Note: the PDK is modified. The flow below ran on IHP SG13G2 with a modified .lib file, in which the cells' delays, pin capacitances and power were randomly rescaled. The results are therefore not those of the original IHP SG13G2. The other PDK files (.lef, .gds, wire RC) are unchanged.

===== src/rtl/bus_step_sequencer_pkg.sv =====
// rtl/bus_step_sequencer_pkg.sv - bus codes, state encodings, opcodes and op classes for the step sequencer.
// The T6 state exists only when HILO_WRITEBACK_EN is defined.
package bus_step_sequencer_pkg;

  localparam logic [4:0] SEL_ZHI = 5'd18;
  localparam logic [4:0] SEL_ZLO = 5'd19;
  localparam logic [4:0] SEL_PC  = 5'd20;
  localparam logic [4:0] SEL_MDR = 5'd21;

  localparam logic [4:0] OP_ALU_FIRST = 5'b00011;
  localparam logic [4:0] OP_ALU_LAST  = 5'b01010;
  localparam logic [4:0] OP_MUL       = 5'b01110;
  localparam logic [4:0] OP_DIV       = 5'b01111;
  localparam logic [4:0] OP_NOP       = 5'b11010;
  localparam logic [4:0] OP_HALT      = 5'b11011;

  typedef enum logic [3:0] {
    ST_IDLE = 4'd0,
    ST_T0   = 4'd1,
    ST_T1   = 4'd2,
    ST_T1W  = 4'd3,
    ST_T2   = 4'd4,
    ST_T3   = 4'd5,
    ST_T4   = 4'd6,
    ST_T5   = 4'd7,
`ifdef HILO_WRITEBACK_EN
    ST_T6   = 4'd8,
`endif
    ST_HALT = 4'd9
  } seqState_t;

  typedef enum logic [2:0] {
    CLS_ALU     = 3'd0,
    CLS_MULDIV  = 3'd1,
    CLS_NOP     = 3'd2,
    CLS_HALT    = 3'd3,
    CLS_ILLEGAL = 3'd4
  } opClass_t;

endpackage


===== src/rtl/ir_class_decode.sv =====
// rtl/ir_class_decode.sv - combinational opcode classifier; MUL/DIV are legal only with HILO_WRITEBACK_EN.
module ir_class_decode
  import bus_step_sequencer_pkg::*;
(
  input  logic [4:0] op,
  output opClass_t   opClass
);

  always_comb begin
    opClass = CLS_ILLEGAL;
    if (op >= OP_ALU_FIRST && op <= OP_ALU_LAST) begin
      opClass = CLS_ALU;
    end else if (op == OP_MUL || op == OP_DIV) begin
`ifdef HILO_WRITEBACK_EN
      opClass = CLS_MULDIV;
`else
      opClass = CLS_ILLEGAL;
`endif
    end else if (op == OP_NOP) begin
      opClass = CLS_NOP;
    end else if (op == OP_HALT) begin
      opClass = CLS_HALT;
    end
  end

endmodule


===== src/rtl/bus_step_sequencer.sv =====
// rtl/bus_step_sequencer.sv - fetch/execute control-step sequencer driving the 32:1 bus mux select and load strobes.
// HILO_WRITEBACK_EN adds the T6 HI writeback step for MUL/DIV; otherwise those opcodes are illegal.
module bus_step_sequencer
  import bus_step_sequencer_pkg::*;
#(
  parameter int MEM_TIMEOUT = 15
) (
  input  logic        clock,
  input  logic        clear_n,
  input  logic        start,
  input  logic        stop,
  input  logic        mem_ready,
  input  logic [31:0] ir,
  output logic [4:0]  bus_sel,
  output logic        mar_in,
  output logic        pc_in,
  output logic        inc_pc,
  output logic        read,
  output logic        mdr_in,
  output logic        ir_in,
  output logic        y_in,
  output logic        z_in,
  output logic        lo_in,
  output logic        hi_in,
  output logic [15:0] reg_in,
  output logic [4:0]  alu_op,
  output logic        busy,
  output logic        done,
  output logic        illegal,
  output logic        mem_err
);

  localparam logic [7:0] WAIT_LAST = 8'(MEM_TIMEOUT - 1);

  seqState_t  state;
  logic [7:0] waitCnt;
  opClass_t   opClass;
  logic       timeoutHit;
  logic [14:0] unusedIr;

  wire [4:0] op = ir[31:27];
  wire [3:0] ra = ir[26:23];
  wire [3:0] rb = ir[22:19];
  wire [3:0] rc = ir[18:15];

  assign unusedIr   = ir[14:0];
  assign timeoutHit = (waitCnt == WAIT_LAST);

  ir_class_decode uDecode (
    .op      (op),
    .opClass (opClass)
  );

  // The abort on timeout wins over a late mem_ready so mem_err always means an aborted fetch.
  always_ff @(posedge clock or negedge clear_n) begin
    if (!clear_n) begin
      state   <= ST_IDLE;
      waitCnt <= '0;
    end else begin
      case (state)
        ST_IDLE: if (start && !stop) state <= ST_T0;
        ST_T0:   state <= ST_T1;
        ST_T1: begin
          waitCnt <= '0;
          state   <= mem_ready ? ST_T2 : ST_T1W;
        end
        ST_T1W: begin
          if (timeoutHit) begin
            waitCnt <= '0;
            state   <= ST_IDLE;
          end else if (mem_ready) begin
            state <= ST_T2;
          end else begin
            waitCnt <= waitCnt + 8'd1;
          end
        end
        ST_T2: state <= ST_T3;
        ST_T3: begin
          case (opClass)
            CLS_ALU, CLS_MULDIV: state <= ST_T4;
            CLS_HALT:            state <= ST_HALT;
            default:             state <= stop ? ST_IDLE : ST_T0;
          endcase
        end
        ST_T4: state <= ST_T5;
        ST_T5: begin
`ifdef HILO_WRITEBACK_EN
          if (opClass == CLS_MULDIV) state <= ST_T6;
          else                       state <= stop ? ST_IDLE : ST_T0;
`else
          state <= stop ? ST_IDLE : ST_T0;
`endif
        end
`ifdef HILO_WRITEBACK_EN
        ST_T6: state <= stop ? ST_IDLE : ST_T0;
`endif
        ST_HALT: state <= ST_HALT;
        default: state <= ST_IDLE;
      endcase
    end
  end

  always_comb begin
    bus_sel = '0;
    mar_in  = 1'b0;
    pc_in   = 1'b0;
    inc_pc  = 1'b0;
    read    = 1'b0;
    mdr_in  = 1'b0;
    ir_in   = 1'b0;
    y_in    = 1'b0;
    z_in    = 1'b0;
    lo_in   = 1'b0;
    hi_in   = 1'b0;
    reg_in  = '0;
    alu_op  = '0;
    done    = 1'b0;
    illegal = 1'b0;
    mem_err = 1'b0;
    busy    = (state != ST_IDLE) && (state != ST_HALT);
    case (state)
      ST_T0: begin
        bus_sel = SEL_PC;
        mar_in  = 1'b1;
        inc_pc  = 1'b1;
        z_in    = 1'b1;
      end
      ST_T1: begin
        bus_sel = SEL_ZLO;
        pc_in   = 1'b1;
        read    = 1'b1;
        mdr_in  = 1'b1;
      end
      ST_T1W: begin
        read    = 1'b1;
        mdr_in  = 1'b1;
        mem_err = timeoutHit;
      end
      ST_T2: begin
        bus_sel = SEL_MDR;
        ir_in   = 1'b1;
      end
      ST_T3: begin
        case (opClass)
          CLS_ALU, CLS_MULDIV: begin
            bus_sel = {1'b0, rb};
            y_in    = 1'b1;
          end
          CLS_NOP:     done = 1'b1;
          CLS_ILLEGAL: begin
            illegal = 1'b1;
            done    = 1'b1;
          end
          default: ;
        endcase
      end
      ST_T4: begin
        bus_sel = {1'b0, rc};
        alu_op  = op;
        z_in    = 1'b1;
      end
      ST_T5: begin
        bus_sel = SEL_ZLO;
`ifdef HILO_WRITEBACK_EN
        if (opClass == CLS_MULDIV) begin
          lo_in = 1'b1;
        end else begin
          reg_in = 16'h0001 << ra;
          done   = 1'b1;
        end
`else
        reg_in = 16'h0001 << ra;
        done   = 1'b1;
`endif
      end
`ifdef HILO_WRITEBACK_EN
      ST_T6: begin
        bus_sel = SEL_ZHI;
        hi_in   = 1'b1;
        done    = 1'b1;
      end
`endif
      default: ;
    endcase
  end

endmodule


===== config.mk =====
export PLATFORM = ihp-sg13g2
export DESIGN_NAME = bus_step_sequencer
export DESIGN_NICKNAME = d
export VERILOG_FILES = /design/src/rtl/bus_step_sequencer_pkg.sv /design/src/rtl/ir_class_decode.sv /design/src/rtl/bus_step_sequencer.sv
export SDC_FILE = /design/constraint.sdc
export NUM_CORES = 1
export LEC_CHECK = 0
export BUFFER_PORTS_ARGS = -buffer_cell sg13g2_buf_2
export CAP_MARGIN = 20
export CORE_UTILIZATION = 35
export DETAILED_ROUTE_END_ITERATION = 16
export HOLD_SLACK_MARGIN = 0.06
export LIB_FILES = /design/modified/sg13g2_stdcell_typ_1p20V_25C.lib
export PLACE_DENSITY = 0.66
export SLEW_MARGIN = 20
export SYNTH_ARGS = -nofsm -noshare
export SYNTH_HDL_FRONTEND = slang
export SYNTH_SLANG_ARGS = --single-unit
export TNS_END_PERCENT = 5

===== constraint.sdc =====
create_clock -name clock -period 1.63 [get_ports clock]
set_clock_uncertainty 0.15 [all_clocks]
set_input_delay 0.2445 -clock clock [delete_from_list [all_inputs] [get_ports clock]]
set_output_delay 0.2445 -clock clock [all_outputs]
set_load 0.02 [all_outputs]

===== ihp-sg13g2_excerpts/config.mk =====
# From ihp-sg13g2/config.mk (excerpt)
# A value set with ?= is a default, which the design's own settings replace.
export DONT_USE_CELLS += \
sg13g2_lgcp_1 \
sg13g2_sighold \
sg13g2_slgcp_1 \
sg13g2_dfrbp_2
export MIN_ROUTING_LAYER    ?= Metal2
export MAX_ROUTING_LAYER    ?= Metal5

===== ihp-sg13g2_excerpts/tech.lef =====
# From ihp-sg13g2/lef/sg13g2_tech.lef (excerpt)
LAYER Metal1
  TYPE ROUTING ;
  DIRECTION HORIZONTAL ;
  PITCH 0.42 ;
  WIDTH 0.16 ;
END Metal1
LAYER Metal2
  TYPE ROUTING ;
  DIRECTION VERTICAL ;
  PITCH 0.48 ;
  WIDTH 0.20 ;
END Metal2
LAYER Metal3
  TYPE ROUTING ;
  DIRECTION HORIZONTAL ;
  PITCH 0.42 ;
  WIDTH 0.20 ;
END Metal3
LAYER Metal4
  TYPE ROUTING ;
  DIRECTION VERTICAL ;
  PITCH 0.48 ;
  WIDTH 0.20 ;
END Metal4
LAYER Metal5
  TYPE ROUTING ;
  DIRECTION HORIZONTAL ;
  PITCH 0.42 ;
  WIDTH 0.20 ;
END Metal5
# From ihp-sg13g2/lef/sg13g2_stdcell.lef (excerpt)
SITE CoreSite
  CLASS CORE ;
  SIZE 0.48 BY 3.78 ;
END CoreSite

===== ihp-sg13g2_excerpts/setRC.tcl =====
# From ihp-sg13g2/setRC.tcl (excerpt)
# Resistance in kohm and capacitance in pF, per um of wire. Final timing uses extracted values instead.
set_layer_rc -layer Metal2 -resistance 2.53519E-03 -capacitance 1.69121E-04
set_layer_rc -layer Metal3 -resistance 1.54329E-03 -capacitance 1.82832E-04
set_layer_rc -layer Metal4 -resistance 6.31424E-04 -capacitance 1.66454E-04
set_layer_rc -layer Metal5 -resistance 6.84051E-04 -capacitance 8.57431E-05
set_wire_rc -signal -resistance 2.07259E-03 -capacitance 1.73072E-04
set_wire_rc -clock -resistance 2.48603E-03 -capacitance 1.44812E-04

===== ihp-sg13g2_excerpts/modified/cells.lib =====
/* modified .lib (not the original values) */
/* Excerpt of the modified library that the flow read. Cells: for some kinds of gate, the type with
   the most total area after synthesis (run 1). Some cells of the worst setup path after layout (run
   1) are included. Delay tables are given for some arcs of that path, cut to the rows and columns
   near its slews and loads. Further tables are examples, with their first few index points only.
   Other cells, attributes and tables are omitted. */
/* /design/modified/sg13g2_stdcell_typ_1p20V_25C.lib (modified) */
library (sg13g2_stdcell_typ_1p20V_25C) {
  delay_model : table_lookup;
  capacitive_load_unit (1,pf);
  leakage_power_unit : "1pW";
  time_unit : "1ns";
  voltage_unit : "1V";
  input_threshold_pct_fall : 50;
  input_threshold_pct_rise : 50;
  nom_voltage : 1.2;
  output_threshold_pct_fall : 50;
  output_threshold_pct_rise : 50;
  slew_lower_threshold_pct_fall : 20;
  slew_lower_threshold_pct_rise : 20;
  slew_upper_threshold_pct_fall : 80;
  slew_upper_threshold_pct_rise : 80;
  power_lut_template (POWER_7x7ds1) {
    variable_1 : input_transition_time;
    variable_2 : total_output_net_capacitance;
  }
  lu_table_template (TIMING_DELAY_7x7ds1) {
    variable_1 : input_net_transition;
    variable_2 : total_output_net_capacitance;
  }
  power_lut_template (passive_POWER_7x1ds1) {
    variable_1 : input_transition_time;
  }
  cell (sg13g2_a21oi_1) {
    area : 9.072;
    cell_leakage_power : 95.0159;
    pin (Y) {
      direction : "output";
      function : "!((A1*A2)+B1)";
      timing () {
        related_pin : "A1";
        timing_sense : negative_unate;
        timing_type : combinational;
        cell_rise (TIMING_DELAY_7x7ds1) {
          index_1 ("0.0186, 0.0966");
          index_2 ("0.001, 0.0234");
          values ( \
            "0.0473793, 0.18049", \
            "0.0733743, 0.213274" \
          );
        }
      }
    }
    pin (A1) {
      direction : "input";
      capacitance : 0.00259197;
    }
    pin (A2) {
      direction : "input";
      capacitance : 0.00262256;
    }
    pin (B1) {
      direction : "input";
      capacitance : 0.00247533;
    }
  }
  cell (sg13g2_and2_1) {
    area : 9.072;
    cell_leakage_power : 127.977;
    pin (X) {
      direction : "output";
      function : "(A*B)";
      timing () {
        related_pin : "A";
        timing_sense : positive_unate;
        timing_type : combinational;
        cell_rise (TIMING_DELAY_7x7ds1) {
          index_1 ("0.0186, 0.0966, 0.174");
          index_2 ("0.001, 0.0234");
          values ( \
            "0.0875127, 0.178308", \
            "0.130003, 0.222083", \
            "0.157887, 0.251057" \
          );
        }
      }
    }
    pin (A) {
      direction : "input";
      capacitance : 0.00226288;
    }
    pin (B) {
      direction : "input";
      capacitance : 0.00225715;
    }
  }
  cell (sg13g2_buf_2) {
    area : 9.072;
    pin (X) {
      direction : "output";
      function : "A";
      timing () {
        related_pin : "A";
        timing_sense : positive_unate;
        timing_type : combinational;
        cell_rise (TIMING_DELAY_7x7ds1) {
          index_1 ("0.0186, 0.0966");
          index_2 ("0.001, 0.0468");
          values ( \
            "0.0807384, 0.181731", \
            "0.134652, 0.237201" \
          );
        }
      }
    }
    pin (A) {
      direction : "input";
      capacitance : 0.00238353;
    }
  }
  cell (sg13g2_buf_8) {
    area : 23.5872;
    cell_leakage_power : 713.471;
    pin (X) {
      direction : "output";
      function : "A";
    }
    pin (A) {
      direction : "input";
      capacitance : 0.00779486;
    }
  }
  cell (sg13g2_dfrbpq_1) {
    area : 48.9888;
    cell_leakage_power : 321.625;
    pin (Q) {
      direction : "output";
      function : "IQ";
    }
    pin (CLK) {
      direction : "input";
      capacitance : 0.00268659;
      internal_power () {
        rise_power (passive_POWER_7x1ds1) {
          index_1 ("0.0186, 0.0966, 0.174");
          values ( \
            "0.0171225, 0.0165238, 0.0165647" \
          );
        }
      }
    }
    pin (D) {
      direction : "input";
      capacitance : 0.00137703;
    }
    pin (RESET_B) {
      direction : "input";
      capacitance : 0.00493406;
    }
    ff (IQ,IQN) {
      clear : "RESET_B'";
      clocked_on : "CLK";
      next_state : "D";
    }
  }
  cell (sg13g2_dfrbpq_2) {
    area : 50.8032;
    pin (Q) {
      direction : "output";
      function : "IQ";
      timing () {
        related_pin : "CLK";
        timing_sense : non_unate;
        timing_type : rising_edge;
        cell_rise (TIMING_DELAY_7x7ds1) {
          index_1 ("0.0186, 0.0966");
          index_2 ("0.001, 0.0468");
          values ( \
            "0.175853, 0.251207", \
            "0.215279, 0.290624" \
          );
        }
      }
    }
    pin (CLK) {
      direction : "input";
      capacitance : 0.00269569;
    }
    pin (D) {
      direction : "input";
      capacitance : 0.00138058;
    }
    pin (RESET_B) {
      direction : "input";
      capacitance : 0.0049768;
    }
    ff (IQ,IQN) {
      clear : "RESET_B'";
      clocked_on : "CLK";
      next_state : "D";
    }
  }
  cell (sg13g2_inv_1) {
    area : 5.4432;
    cell_leakage_power : 51.0326;
    pin (Y) {
      direction : "output";
      function : "!(A)";
      timing () {
        related_pin : "A";
        timing_sense : negative_unate;
        timing_type : combinational;
        cell_rise (TIMING_DELAY_7x7ds1) {
          index_1 ("0.0186, 0.0966, 0.174");
          index_2 ("0.001, 0.0234");
          values ( \
            "0.0318753, 0.13159", \
            "0.0617418, 0.197437", \
            "0.0766619, 0.249597" \
          );
        }
      }
    }
    pin (A) {
      direction : "input";
      capacitance : 0.00301082;
    }
  }
  cell (sg13g2_mux2_1) {
    area : 18.144;
    cell_leakage_power : 241.412;
    pin (X) {
      direction : "output";
      function : "(!S*A0)+(S*A1)";
      timing () {
        related_pin : "A0";
        timing_sense : positive_unate;
        timing_type : combinational;
        cell_rise (TIMING_DELAY_7x7ds1) {
          index_1 ("0.0186, 0.0966");
          index_2 ("0.001, 0.0234");
          values ( \
            "0.0948702, 0.179673", \
            "0.137516, 0.222718" \
          );
        }
      }
    }
    pin (A0) {
      direction : "input";
      capacitance : 0.00266933;
    }
    pin (A1) {
      direction : "input";
      capacitance : 0.00276923;
    }
    pin (S) {
      direction : "input";
      capacitance : 0.0048483;
    }
  }
  cell (sg13g2_nand2_1) {
    area : 7.2576;
    cell_leakage_power : 76.3709;
    pin (Y) {
      direction : "output";
      function : "!(A*B)";
      internal_power () {
        related_pin : "B";
        rise_power (POWER_7x7ds1) {
          index_1 ("0.0186, 0.0966");
          index_2 ("0.001, 0.0234");
          values ( \
            "0.00210997, 0.00226955", \
            "0.00194495, 0.00212231" \
          );
        }
      }
    }
    pin (A) {
      direction : "input";
      capacitance : 0.00251076;
    }
    pin (B) {
      direction : "input";
      capacitance : 0.00259096;
    }
  }
  cell (sg13g2_nand3_1) {
    area : 9.072;
    pin (Y) {
      direction : "output";
      function : "!(A*B*C)";
      timing () {
        related_pin : "A";
        timing_sense : negative_unate;
        timing_type : combinational;
        cell_fall (TIMING_DELAY_7x7ds1) {
          index_1 ("0.0186, 0.0966");
          index_2 ("0.001, 0.0234");
          values ( \
            "0.0496404, 0.203675", \
            "0.0784453, 0.245302" \
          );
        }
      }
    }
    pin (A) {
      direction : "input";
      capacitance : 0.0025054;
    }
    pin (B) {
      direction : "input";
      capacitance : 0.00261826;
    }
    pin (C) {
      direction : "input";
      capacitance : 0.00259188;
    }
  }
  cell (sg13g2_nand3b_1) {
    area : 12.7008;
    pin (Y) {
      direction : "output";
      function : "!(!A_N*B*C)";
      timing () {
        related_pin : "C";
        timing_sense : negative_unate;
        timing_type : combinational;
        cell_fall (TIMING_DELAY_7x7ds1) {
          index_1 ("0.0186, 0.0966");
          index_2 ("0.001, 0.0234");
          values ( \
            "0.0680652, 0.221831", \
            "0.0963005, 0.256455" \
          );
        }
      }
    }
    pin (A_N) {
      direction : "input";
      capacitance : 0.00193363;
    }
    pin (B) {
      direction : "input";
      capacitance : 0.00258659;
    }
    pin (C) {
      direction : "input";
      capacitance : 0.00260116;
    }
  }
  cell (sg13g2_nor2_1) {
    area : 7.2576;
    cell_leakage_power : 53.9003;
    pin (Y) {
      direction : "output";
      function : "!(A+B)";
      internal_power () {
        related_pin : "B";
        rise_power (POWER_7x7ds1) {
          index_1 ("0.0186, 0.0966, 0.174");
          index_2 ("0.001, 0.0234, 0.039");
          values ( \
            "0.00279114, 0.00331319, 0.00331633", \
            "0.0026869, 0.0029967, 0.00304108", \
            "0.00287945, 0.00296906, 0.00299285" \
          );
        }
      }
    }
    pin (A) {
      direction : "input";
      capacitance : 0.00240214;
    }
    pin (B) {
      direction : "input";
      capacitance : 0.00230606;
    }
  }
  cell (sg13g2_nor2b_2) {
    area : 12.7008;
    pin (Y) {
      direction : "output";
      function : "!(A+!B_N)";
      timing () {
        related_pin : "B_N";
        timing_sense : positive_unate;
        timing_type : combinational;
        cell_rise (TIMING_DELAY_7x7ds1) {
          index_1 ("0.0186, 0.0966");
          index_2 ("0.001, 0.0468, 0.078");
          values ( \
            "0.064417, 0.175465, 0.2491", \
            "0.0955989, 0.206744, 0.280612" \
          );
        }
      }
    }
    pin (A) {
      direction : "input";
      capacitance : 0.0044806;
    }
    pin (B_N) {
      direction : "input";
      capacitance : 0.00211757;
    }
  }
  cell (sg13g2_nor3_1) {
    area : 9.072;
    pin (Y) {
      direction : "output";
      function : "!(A+B+C)";
      timing () {
        related_pin : "C";
        timing_sense : negative_unate;
        timing_type : combinational;
        cell_rise (TIMING_DELAY_7x7ds1) {
          index_1 ("0.174, 0.3294");
          index_2 ("0.001, 0.0234");
          values ( \
            "0.0790461, 0.258831", \
            "0.0979326, 0.307878" \
          );
        }
      }
    }
    pin (A) {
      direction : "input";
      capacitance : 0.00237867;
    }
    pin (B) {
      direction : "input";
      capacitance : 0.00238759;
    }
    pin (C) {
      direction : "input";
      capacitance : 0.00229002;
    }
  }
  cell (sg13g2_o21ai_1) {
    area : 9.072;
    cell_leakage_power : 60.7872;
    pin (Y) {
      direction : "output";
      function : "!((A1+A2)*B1)";
      timing () {
        related_pin : "A1";
        timing_sense : negative_unate;
        timing_type : combinational;
        cell_rise (TIMING_DELAY_7x7ds1) {
          index_1 ("0.0186, 0.0966, 0.174");
          index_2 ("0.001, 0.0234, 0.039");
          values ( \
            "0.0681783, 0.2281, 0.337604", \
            "0.0972553, 0.261153, 0.370945", \
            "0.116162, 0.28944, 0.399635" \
          );
        }
      }
    }
    pin (A1) {
      direction : "input";
      capacitance : 0.00269724;
    }
    pin (A2) {
      direction : "input";
      capacitance : 0.00267248;
    }
    pin (B1) {
      direction : "input";
      capacitance : 0.0025677;
    }
  }
  cell (sg13g2_or2_1) {
    area : 9.072;
    cell_leakage_power : 59.7454;
    pin (X) {
      direction : "output";
      function : "(A+B)";
      timing () {
        related_pin : "A";
        timing_sense : positive_unate;
        timing_type : combinational;
        cell_rise (TIMING_DELAY_7x7ds1) {
          index_1 ("0.0186, 0.0966, 0.174");
          index_2 ("0.001, 0.0234");
          values ( \
            "0.060876, 0.132128", \
            "0.101013, 0.17283", \
            "0.126897, 0.199653" \
          );
        }
      }
    }
    pin (A) {
      direction : "input";
      capacitance : 0.00199969;
    }
    pin (B) {
      direction : "input";
      capacitance : 0.00186067;
    }
  }
  cell (sg13g2_tielo) {
    area : 7.2576;
    cell_leakage_power : 30.6594;
    pin (L_LO) {
      direction : "output";
      function : "0";
    }
  }
  cell (sg13g2_xnor2_1) {
    area : 14.5152;
    cell_leakage_power : 167.5;
    pin (Y) {
      direction : "output";
      function : "!(A^B)";
      timing () {
        related_pin : "A";
        timing_sense : non_unate;
        timing_type : combinational;
        cell_rise (TIMING_DELAY_7x7ds1) {
          index_1 ("0.0186, 0.0966, 0.174");
          index_2 ("0.001, 0.0234, 0.039");
          values ( \
            "0.0647314, 0.221834, 0.328853", \
            "0.097506, 0.260114, 0.367566", \
            "0.117866, 0.293177, 0.401557" \
          );
        }
      }
    }
    pin (A) {
      direction : "input";
      capacitance : 0.00449743;
    }
    pin (B) {
      direction : "input";
      capacitance : 0.00407065;
    }
  }
}

Results with the modified .lib:
### Cells and area after synthesis (run 1), for the excerpt's cell types

Cells by type
* dfrbpq_1: count 12, area of all instances 587.9 µm²
* nor2_1: count 28, area of all instances 203.2 µm²
* nand2_1: count 20, area of all instances 145.2 µm²
* nor3_1: count 13, area of all instances 117.9 µm²
* o21ai_1: count 10, area of all instances 90.7 µm²
* a21oi_1: count 9, area of all instances 81.6 µm²
* xnor2_1: count 5, area of all instances 72.6 µm²
* and2_1: count 7, area of all instances 63.5 µm²
* inv_1: count 9, area of all instances 49.0 µm²
* buf_8: count 2, area of all instances 47.2 µm²
* nand3_1: count 5, area of all instances 45.4 µm²
* mux2_1: count 2, area of all instances 36.3 µm²
* buf_2: count 3, area of all instances 27.2 µm²
* or2_1: count 2, area of all instances 18.1 µm²
* nand3b_1: count 1, area of all instances 12.7 µm²
* nor2b_2: count 1, area of all instances 12.7 µm²
* tielo: count 1, area of all instances 7.3 µm²
* types not in the excerpt (15): count 48, area of all instances 515.1 µm²
* total: count 178, area of all instances 2133.6 µm²

### Worst setup path after layout (run 1), arc by arc

Extracted parasitics: loads include the wires, and delays are computed at the effective capacitance, not at the whole load.

* path type: flip-flop to output port
* clock arrival at the launching flip-flop: 0.2519 ns

Arcs
* dfrbpq_2: pins CLK -> Q, edge in and out rise -> rise, input wire delay 0.0000 ns, input slew 0.0619 ns, load 0.0205 pF, cell delay 0.2296 ns, arrival at the output 0.4815 ns
* nor2b_2: pins B_N -> Y, edge in and out rise -> rise, input wire delay 0.0004 ns, input slew 0.0566 ns, load 0.0071 pF, cell delay 0.0945 ns, arrival at the output 0.5764 ns
* nand3_1: pins A -> Y, edge in and out rise -> fall, input wire delay 0.0001 ns, input slew 0.0495 ns, load 0.0079 pF, cell delay 0.1103 ns, arrival at the output 0.6868 ns
* inv_1: pins A -> Y, edge in and out fall -> rise, input wire delay 0.0001 ns, input slew 0.1020 ns, load 0.0061 pF, cell delay 0.0944 ns, arrival at the output 0.7812 ns
* nand3b_1: pins C -> Y, edge in and out rise -> fall, input wire delay 0.0000 ns, input slew 0.0756 ns, load 0.0165 pF, cell delay 0.1984 ns, arrival at the output 0.9796 ns
* nor3_1: pins C -> Y, edge in and out fall -> rise, input wire delay 0.0001 ns, input slew 0.1792 ns, load 0.0038 pF, cell delay 0.1020 ns, arrival at the output 1.0818 ns
* buf_2: pins A -> X, edge in and out rise -> rise, input wire delay 0.0000 ns, input slew 0.0893 ns, load 0.0251 pF, cell delay 0.1833 ns, arrival at the output 1.2651 ns

* arrival time: 1.2654 ns
* data required time: 1.2355 ns
* path slack: -0.0300 ns

Results with the modified .lib:
==> metrics.txt, run 1 <==
status=finished with violations; failing checks=negative setup slack; Post-synth top cells=nor2_1 (28), nand2_1 (20), nor3_1 (13); Post-Syn Area per Cell=12.0 um^2; FP Rows=20; Hold Fails Final Rpt=0; I/O pin count=77; critical-path maximum fanout=5; Reg power frac=0.437; Internal Power=1.48 mW; leakage power=121 nW; clk slew on worst S/H paths=60 ps; synthesized area=2130 um^2; part of the cycle the worst path needs=1.02; synth unique cells=32; Area growth syn-to-layout=30.7%; CP Class=reg2out; register bit total from synthesis=12; max cap viols=0; data arrival time of the critical path=1270 ps; CTS H-tree depth=1; CTS tree=built; GRT overflow=0; Antenna diodes=0; Routed WL=5360 um; Die Y=113 um; number of I/O port buffers=59; predominant post-synthesis flop cell=dfrbpq_1; Pwr Density=756 nW/um^2; Vias=1,369; fillers=377; Compound-Gate Fraction of Synth Area=0.144; clock tree buffer depth=2; placed cell count=240; VDD IR-drop max=5.60 mV; share of the synthesized area in the top cell type=0.276; largest net degree at the start of global routing=9; vias per cell=5.50; Final Core Density=0.474; Die Area=12,800 um^2; Clk Latency, worst-skew pair=250 ps; fraction of layout cells with a size suffix above 1=0.325; Psw=0.627 mW; final count of pins violating max slew=0; Setup crit end kind=primary output; initial antenna violation count=0; R2R setup slack=280 ps; nets=288; Routed Antenna Nets=0; vias in the first global route=1,388; Final setup violation count=1; Rel. slew slack=0.927; main combinational cell family by area after synthesis=simple AND/OR/NAND/NOR gates; Worst-Margin Slew=183 ps; Inserted Clock Buffers=3; multi-input logic area=1380 um^2; XOR/XNOR Fraction of Synth Area=0.0340; switching part of the total power=0.297; fraction of the mapped netlist area in simple logic gates=0.441; Total GRT Usage=0.0568; post-layout worst setup margin=-30.0 ps; top-count cell post-synth=nor2_1; Gate Count Post-Synth=178; DR DRC count=0; Comb power frac=0.488; die width=113 um; GPL Wtd Cong=0.562; RSZ-0062 raised after global routing=yes; Worst EP required=1240 ps; Root Driver=buf_4; first-pass GRT wire length=8160 um; sequential cell area=595 um^2; Initial Util=0.363; area leader, netlist=dfrbpq_1; Critical Path Start Type=flip-flop; starting DRC count in detailed routing=87; setup TNS=-30.0 ps; max-fanout violation count=0; post-synthesis mux area share=0.0170; synth top area cells=dfrbpq_1 (28%), nor2_1 (9.5%), nand2_1 (6.8%); Hold Crit Class=in2reg; synth warn=1; number of clock sinks=12; Core Box Area=5880 um^2; drt pass-1 iters=4; Clock power frac=0.075; Final HPWL DP=4420 um; Tap Cells=0; max frequency=602 MHz; WL/cell=21.5 um; Finished Layout Cells=249; Seq/Total Area, Yosys=0.276; Tmin final=1660 ps
power groups by stage:
| stage | registers (mW) | clock network [mW] | logic (mW) |
|---|---|---|---|
| 3_5_place_dp | 0.917 | 0 | 0.986 |
| 4_1_cts | 0.915 | 0.163 | 1.02 |
| 5_1_grt | 0.935 | 0.172 | 1.12 |
| 6_report | 0.920 | 0.158 | 1.03 |
| 2_1_floorplan | 0.882 | 0 | 0.711 |
| 3_3_place_gp | 0.919 | 0 | 0.983 |
registers in the layout, indices dropped and copies added (netlist names):
register  count
waitCnt       8
state         4
final timing paths:
| check | start | endpoint | depth (start not counted) |
|---|---|---|---|
| setup / recovery | state[2]$_DFFE_PN0P_ | reg_in[8] | 6 |
| setup reg to reg | waitCnt[1]$_DFFE_PN0P_ | waitCnt[5]$_DFFE_PN0P_ | 6 |
| hold reg to reg | waitCnt[3]$_DFFE_PN0P_ | waitCnt[3]$_DFFE_PN0P_ | 2 |
| hold / removal | stop | state[0]$_DFFE_PN0P_ | 3 |
| min in group asynchronous | clear_n | state[0]$_DFFE_PN0P_ | 1 |
| max in group asynchronous | clear_n | waitCnt[6]$_DFFE_PN0P_ | 2 |
what timing repair did:
item                       4_1_cts  5_1_grt
hold endpoints to repair         1        0
setup buffers                    5        0
hold buffers                     1        0
pin swaps                        4        5
setup endpoints to repair       26       31
gates resized for setup          7        5
metrics by stage:
stage / cell area, um^2 / setup WS, ps / power (mW) / hold slack (ps)
finish: 2790 / -30.0 / 2.11 / 90.7
global route: 2790 / -152 / 2.23 / 111
detailed placement: 2650 / 71.5 / 1.90 / 170
floorplan: 2140 / 263 / 1.59 / 140
CTS: 2770 / -23.6 / 2.10 / 83.2
global placement: 2650 / 93.5 / 1.90 / 158
worst max-delay path, cell delays in order, from the launching register on:
cell,delay [ps]
dfrbpq_2,230
nor2b_2,90
nand3_1,110
inv_1,90
nand3b_1,200
nor3_1,100
buf_2,180
metal layers:
metal	vias to the layer above	global-route usage	wire length, um
Metal5	-	0	0
Metal4	0	0	48
Metal3	8	0.0997	2690
Metal2	612	0.131	2620
Metal1	749	-	-
area by class of cell:
| type | instances | area share |
|---|---|---|
| timing repair buffer | 78 | 0.250 |
| multi-input combinational | 144 | 0.496 |
| sequential | 12 | 0.213 |
| clock buffer | 3 | 0.0156 |
| inverter | 10 | 0.0202 |
| tie | 2 | 0.00520 |
cell usage in the layout, fill, tap and decap left out, drive strengths merged:
cell / Yosys / layout
and4: 2 / 2
dfrbpq: 12 / 12
nand4: 3 / 3
nor2b: 6 / 6
a22oi: 4 / 4
a21o: 5 / 5
buf: 11 / 80
nand2: 20 / 20
nand3: 5 / 5
tielo: 1 / 2
o21ai: 10 / 10
or2: 2 / 2
nor4: 4 / 4
nand2b: 11 / 11
xnor2: 5 / 5
nand3b: 1 / 1
nor2: 28 / 28
nor3: 15 / 15
a221oi: 2 / 2
a21oi: 9 / 9
inv: 10 / 10
dlygate4sd3: 0 / 1
or3: 1 / 1
and2: 7 / 7
mux2: 2 / 2
and3: 2 / 2
cells by family (layout without fill, tap and decap cells):
logic type,after synthesis,count (layout)
and+or+nand+nor,107,107
AOI/OAI and AO/OA,30,30
buffers and inverters,21,91
DFF,12,12
xor gates and xnor gates,5,5
muxes,2,2
other,1,2
Power figures use the tool's default switching activity.
==> run 2: changes to the inputs <==
--- a/config.mk
+++ b/config.mk
@@ -7,11 +7,11 @@
 export LEC_CHECK = 0
 export BUFFER_PORTS_ARGS = -buffer_cell sg13g2_buf_2
 export CAP_MARGIN = 20
-export CORE_UTILIZATION = 35
+export CORE_UTILIZATION = 47
 export DETAILED_ROUTE_END_ITERATION = 16
 export HOLD_SLACK_MARGIN = 0.06
 export LIB_FILES = /design/modified/sg13g2_stdcell_typ_1p20V_25C.lib
-export PLACE_DENSITY = 0.66
+export PLACE_DENSITY = 0.84
 export SLEW_MARGIN = 20
 export SYNTH_ARGS = -nofsm -noshare
 export SYNTH_HDL_FRONTEND = slang
Results with the modified .lib:
==> run 2 against run 1 <==
Compared with the run above: the run still ends with negative setup slack unresolved; worst hold slack improved by 16 ps; fmax decreased by 0.85%; sequential power decreased by 1%; cell area increased by 1.6%; combinational power about the same; sequential share of layout area decreased by 0.26 points; highest routed layer is now Metal5.
==> metrics.txt, run 2 (synthesis gave the netlist of run 1 again) <==
nets=287; GRT overflow=0; critical-path cell list=nor2b_2, nand3_1, inv_2, nand3b_1, buf_2, nor2_2, buf_8; GPL Wtd Cong=0.561; RSZ-0062 raised after global routing=yes; Hold Fails Final Rpt=0; WL/cell=22.3 um; Largest register FFs=8; I/O pin count=77; fillers=248; number of I/O port buffers=59; Core Box Area=4290 um^2; Clk Latency, worst-skew pair=240 ps; CP Class=reg2out; Routed WL=5540 um; CP max stage delay=230 ps; first-pass GRT wire length=8580 um; die width=102 um; multi-input logic area=1390 um^2; Pwr Density=729 nW/um^2; Die Area=10,500 um^2; largest net degree at the start of global routing=9; Die Y=102 um; failing checks=negative setup slack; max frequency=597 MHz; leakage power=69.5 nW; Critical Path Start Type=flip-flop; biggest regs=waitCnt x8, state x4; clk slew on worst S/H paths=90 ps; most frequent cells in the layout=buf_2 (65), nor2_1 (24), nand2_1 (18), nor3_1 (13); max cap viols=0; max-fanout violation count=0; DR DRC count=0; Routed Antenna Nets=0; status=finished with violations; initial antenna violation count=0; vias in the first global route=1,412; data arrival time of the critical path=1280 ps; Root Driver=buf_2; part of the cycle the worst path needs=1.03; Crit-path slowest cell=dfrbpq_2; FP Rows=17; starting DRC count in detailed routing=139; Hold Crit Class=in2reg; Initial Util=0.498; Final HPWL DP=4490 um; Total GRT Usage=0.0716; Area growth syn-to-layout=32.7%; fraction of layout cells with a size suffix above 1=0.359; clock tree buffer depth=2; vias per cell=5.66; setup TNS=-101 ps; Vias=1,404; drt pass-1 iters=4; Inserted Clock Buffers=3; DRT Metal2 WL=2930 um; critical-path maximum fanout=4; Worst-Margin Slew=211 ps; Rel. slew slack=0.916; CTS tree=built; Tap Cells=0; most common cell after layout, fill and taps aside=buf_2; post-layout worst setup margin=-44.2 ps; number of clock sinks=12; Metal4 WL=211 um; Worst EP required=1240 ps; sequential cell area=597 um^2; final count of pins violating max slew=0; Antenna diodes=0; Tmin final=1670 ps; VDD IR-drop max=9.43 mV; WHS=107 ps; largest register by flop count=waitCnt; Metal3 WL=2390 um; Final setup violation count=3; Setup crit end kind=primary output; CTS H-tree depth=1
-- run 2: final cells by class --
cell class | instances | area share
Tie cell | 2 | 0.00512
Sequential cell | 12 | 0.211
Timing Repair Buffer | 77 | 0.263
Inverter | 10 | 0.0205
Multi-Input combinational cell | 144 | 0.491
Clock buffer | 3 | 0.00961
-- run 2: worst paths after layout --
check | slack [ps] | end | startpoint | depth (start not counted)
min in group asynchronous | 160 | waitCnt[5]$_DFFE_PN0P_ | clear_n | 1
hold / removal | 110 | state[0]$_DFFE_PN0P_ | stop | 3
setup / recovery | -40 | reg_in[10] | state[2]$_DFFE_PN0P_ | 7
setup reg to reg | 260 | waitCnt[5]$_DFFE_PN0P_ | waitCnt[1]$_DFFE_PN0P_ | 6
hold reg to reg | 190 | waitCnt[3]$_DFFE_PN0P_ | waitCnt[3]$_DFFE_PN0P_ | 2
max in group asynchronous | 840 | waitCnt[0]$_DFFE_PN0P_ | clear_n | 2
-- run 2: per-stage QoR --
step / cell area (um^2) / power [mW] / setup slack [ps] / cells / utilization
global route: 2830 / 2.19 / -193 / 248 / 0.661
detailed placement: 2660 / 1.91 / 104 / 242 / 0.620
floorplan: 2140 / 1.59 / 263 / 179 / -
finish: 2830 / 2.07 / -44.2 / 248 / 0.661
global placement: 2660 / 1.89 / 119 / 242 / 0.620
CTS: 2730 / 2.04 / -31.3 / 247 / 0.637
-- run 2: what timing repair did --
action,in CTS,in global routing
hold buffers,1,0
setup buffers,1,1
resized for setup,9,16
hold endpoints to repair,1,0
pin swaps,3,3
endpoints found under the setup margin,17,24
-- run 2: metal layers --
| metal | share of wire | track usage | vias to the layer above |
|---|---|---|---|
| Metal3 | 0.43 | 0.109 | 43 |
| Metal5 | 0.0013 | 0 | - |
| Metal4 | 0.038 | 0.00326 | 2 |
| Metal1 | - | - | 750 |
| Metal2 | 0.53 | 0.185 | 609 |
-- run 2: report_power, final --
group / internal, mW / switching (mW)
logic: 0.527 / 0.518
clock network: 0.0553 / 0.0552
registers: 0.841 / 0.0695
-- run 2: worst max-delay path, delay by kind of cell, from the launching register on --
kind	cells	cell delay (ps)
and+or+nand+nor	4	420
DFF	1	230
buffers and inverters	3	390
==> run 3: changes to the inputs <==
--- a/config.mk
+++ b/config.mk
@@ -5,13 +5,13 @@
 export SDC_FILE = /design/constraint.sdc
 export NUM_CORES = 1
 export LEC_CHECK = 0
-export BUFFER_PORTS_ARGS = -buffer_cell sg13g2_buf_2
 export CAP_MARGIN = 20
-export CORE_UTILIZATION = 47
+export CORE_UTILIZATION = 55
 export DETAILED_ROUTE_END_ITERATION = 16
+export DONT_BUFFER_PORTS = 1
 export HOLD_SLACK_MARGIN = 0.06
 export LIB_FILES = /design/modified/sg13g2_stdcell_typ_1p20V_25C.lib
-export PLACE_DENSITY = 0.84
+export PLACE_DENSITY = 0.76
 export SLEW_MARGIN = 20
 export SYNTH_ARGS = -nofsm -noshare
 export SYNTH_HDL_FRONTEND = slang
==> constraint.sdc (replaced) <==
create_clock -name clock -period 1.5 [get_ports clock]
set_clock_uncertainty 0.15 [all_clocks]
set_input_delay 0.225 -clock clock [delete_from_list [all_inputs] [get_ports clock]]
set_output_delay 0.225 -clock clock [all_outputs]
set_load 0.02 [all_outputs]
Results with the modified .lib:
==> run 3 against run 2 <==
Compared with the run above: the flow still finishes with violations (negative setup slack); utilization is 3.6 points higher; die area decreased by 9.7%; register-to-register slack got worse by 420 ps; via count shrank 1.0%; worst hold slack lost 11 ps; cell count is 17% lower; cell area decreased by 7.9%; worst setup slack worse by 130 ps; sequential share of layout area up 1.7 points; flip-flop and latch count did not move; largest cell class unchanged.
==> metrics.txt, run 3 (synthesis gave the netlist of run 1 again) <==
Placement Setup Slack=93.5 ps; Hold Fails Final Rpt=0; CTS H-tree depth=1; placed cell count=183; Rel. slew slack=0.859; Initial Util=0.570; final count of pins violating max slew=0; Antenna diodes=0; Routed WL=5660 um; clk slew on worst S/H paths=100 ps; fillers=178; RSZ-0062 raised after global routing=yes; Crit-path slowest cell=dfrbpq_2; critical-path maximum fanout=7; leakage power=58.2 nW; nets=246; GRT overflow=0; Die Y=97.3 um; placed instance area=2190 um^2; Final Core Density=0.696; most frequent cells in the layout=buf_1 (19), nand2_1 (18), nor2_2 (15), nor2_1 (13), o21ai_1 (10); drt pass-1 iters=4; CP Class=reg2out; vias per cell=6.71; Die Area=9460 um^2; Largest register FFs=8; WL/cell=27.3 um; Area growth syn-to-layout=22.2%; clock tree buffer depth=2; Pwr Density=882 nW/um^2; part of the cycle the worst path needs=1.11; fin area=2610 um^2; initial antenna violation count=0; max frequency=599 MHz; Worst EP required=1120 ps; CTS tree=built; data arrival time of the critical path=1290 ps; Final HPWL DP=4060 um; Hold Crit Class=in2reg; Finished Layout Cells=207; Critical Path Start Type=flip-flop; status=finished with violations; failing checks=negative setup slack; fraction of layout cells with a size suffix above 1=0.285; VDD IR-drop max=11.6 mV; largest register by flop count=waitCnt; Root Driver=buf_2; FP Rows=16; starting DRC count in detailed routing=85; Worst-Margin Slew=353 ps; Tmin final=1670 ps; first-pass GRT wire length=8360 um; Inserted Clock Buffers=3; CP max stage delay=240 ps; DR DRC count=0; biggest regs=waitCnt x8, state x4; Vias=1,390; Final setup violation count=21; GPL Wtd Cong=0.542; number of clock sinks=12; Clk Latency, worst-skew pair=250 ps; I/O pin count=77; Tap Cells=0; Setup crit end kind=primary output; max cap viols=0; Routed Antenna Nets=0; max-fanout violation count=0; post-layout worst setup margin=-170 ps; Overall Power=2.30 mW; Core Box Area=3740 um^2; vias in the first global route=1,269; largest net degree at the start of global routing=13; most common cell after layout, fill and taps aside=buf_1; die width=97.3 um; critical-path cell list=buf_4, nand2b_2, buf_1, nor3_2, a21o_2; number of I/O port buffers=0; Total GRT Usage=0.0795
-- run 3: cell count changes in the layout (fill, tap and decap cells not counted), moves of 5 or more --
cell	previous run	this run
buf_2	65	7
nor2_1	24	13
nor2_2	4	15
buf_1	10	19
dlygate4sd3_1	1	7
and2_1	7	2
and2_2	0	5
nor3_1	13	8
nor3_2	2	7
-- run 3: stage by stage --
| stage | TNS (ps) | hold slack (ps) |
|---|---|---|
| after floorplan | 0 | 140 |
| after global placement | 0 | 155 |
| after detailed placement | 0 | 166 |
| after CTS | -1150 | 74.9 |
| after global routing | -5410 | 68.2 |
| final | -1900 | 96.6 |
-- run 3: metal layers --
layer   wire, um  track usage  part of all wire
Metal2      3120        0.219              0.55
Metal3      2320        0.114              0.41
Metal4       217            0             0.038
Metal5         0            0                 0
-- run 3: path summary, 6_finish.rpt --
check,start,slack [ps],to,cells after the start
min in group asynchronous,clear_n,740,waitCnt[5]$_DFFE_PN0P_,2
worst min register to register,waitCnt[3]$_DFFE_PN0P_,190,waitCnt[3]$_DFFE_PN0P_,2
worst max register to register,state[2]$_DFFE_PN0P_,-160,state[3]$_DFFE_PN0P_,12
max in group asynchronous,clear_n,240,waitCnt[3]$_DFFE_PN0P_,2
worst min-delay path,mem_ready,100,waitCnt[4]$_DFFE_PN0P_,4
worst max-delay path,state[2]$_DFFE_PN0P_,-170,bus_sel[2],5
-- run 3: area by class of cell --
| class | count | area, um^2 | area share |
|---|---|---|---|
| Multi-Input combinational cell | 144 | 1490 | 0.571 |
| Sequential cell | 12 | 595 | 0.228 |
| Clock buffer | 3 | 27.2 | 0.0104 |
| Tie cell | 2 | 14.5 | 0.00557 |
| Inverter | 10 | 59.9 | 0.0230 |
| Timing Repair Buffer | 36 | 421 | 0.161 |
-- run 3: power by group --
| group | internal [mW] | total (mW) | switching [mW] |
|---|---|---|---|
| clock network | 0.0603 | 0.124 | 0.0640 |
| logic | 0.604 | 1.19 | 0.583 |
| registers | 0.909 | 0.987 | 0.0786 |
-- run 3: worst max-delay path, delay by kind of cell, from the launching register on --
kind / cells / cell delay (ps)
flip-flops: 1 / 240
AND/OR/NAND/NOR: 2 / 280
AO/OA/AOI/OAI: 1 / 200
buffers and inverters: 2 / 310
-- run 3: repair_timing --
item | in CTS | in global routing
setup endpoints to repair | 34 | 38
pin swaps | 10 | 6
setup buffers | 8 | 4
hold buffers | 6 | 1
hold endpoints to repair | 18 | 1
resized for setup | 35 | 15
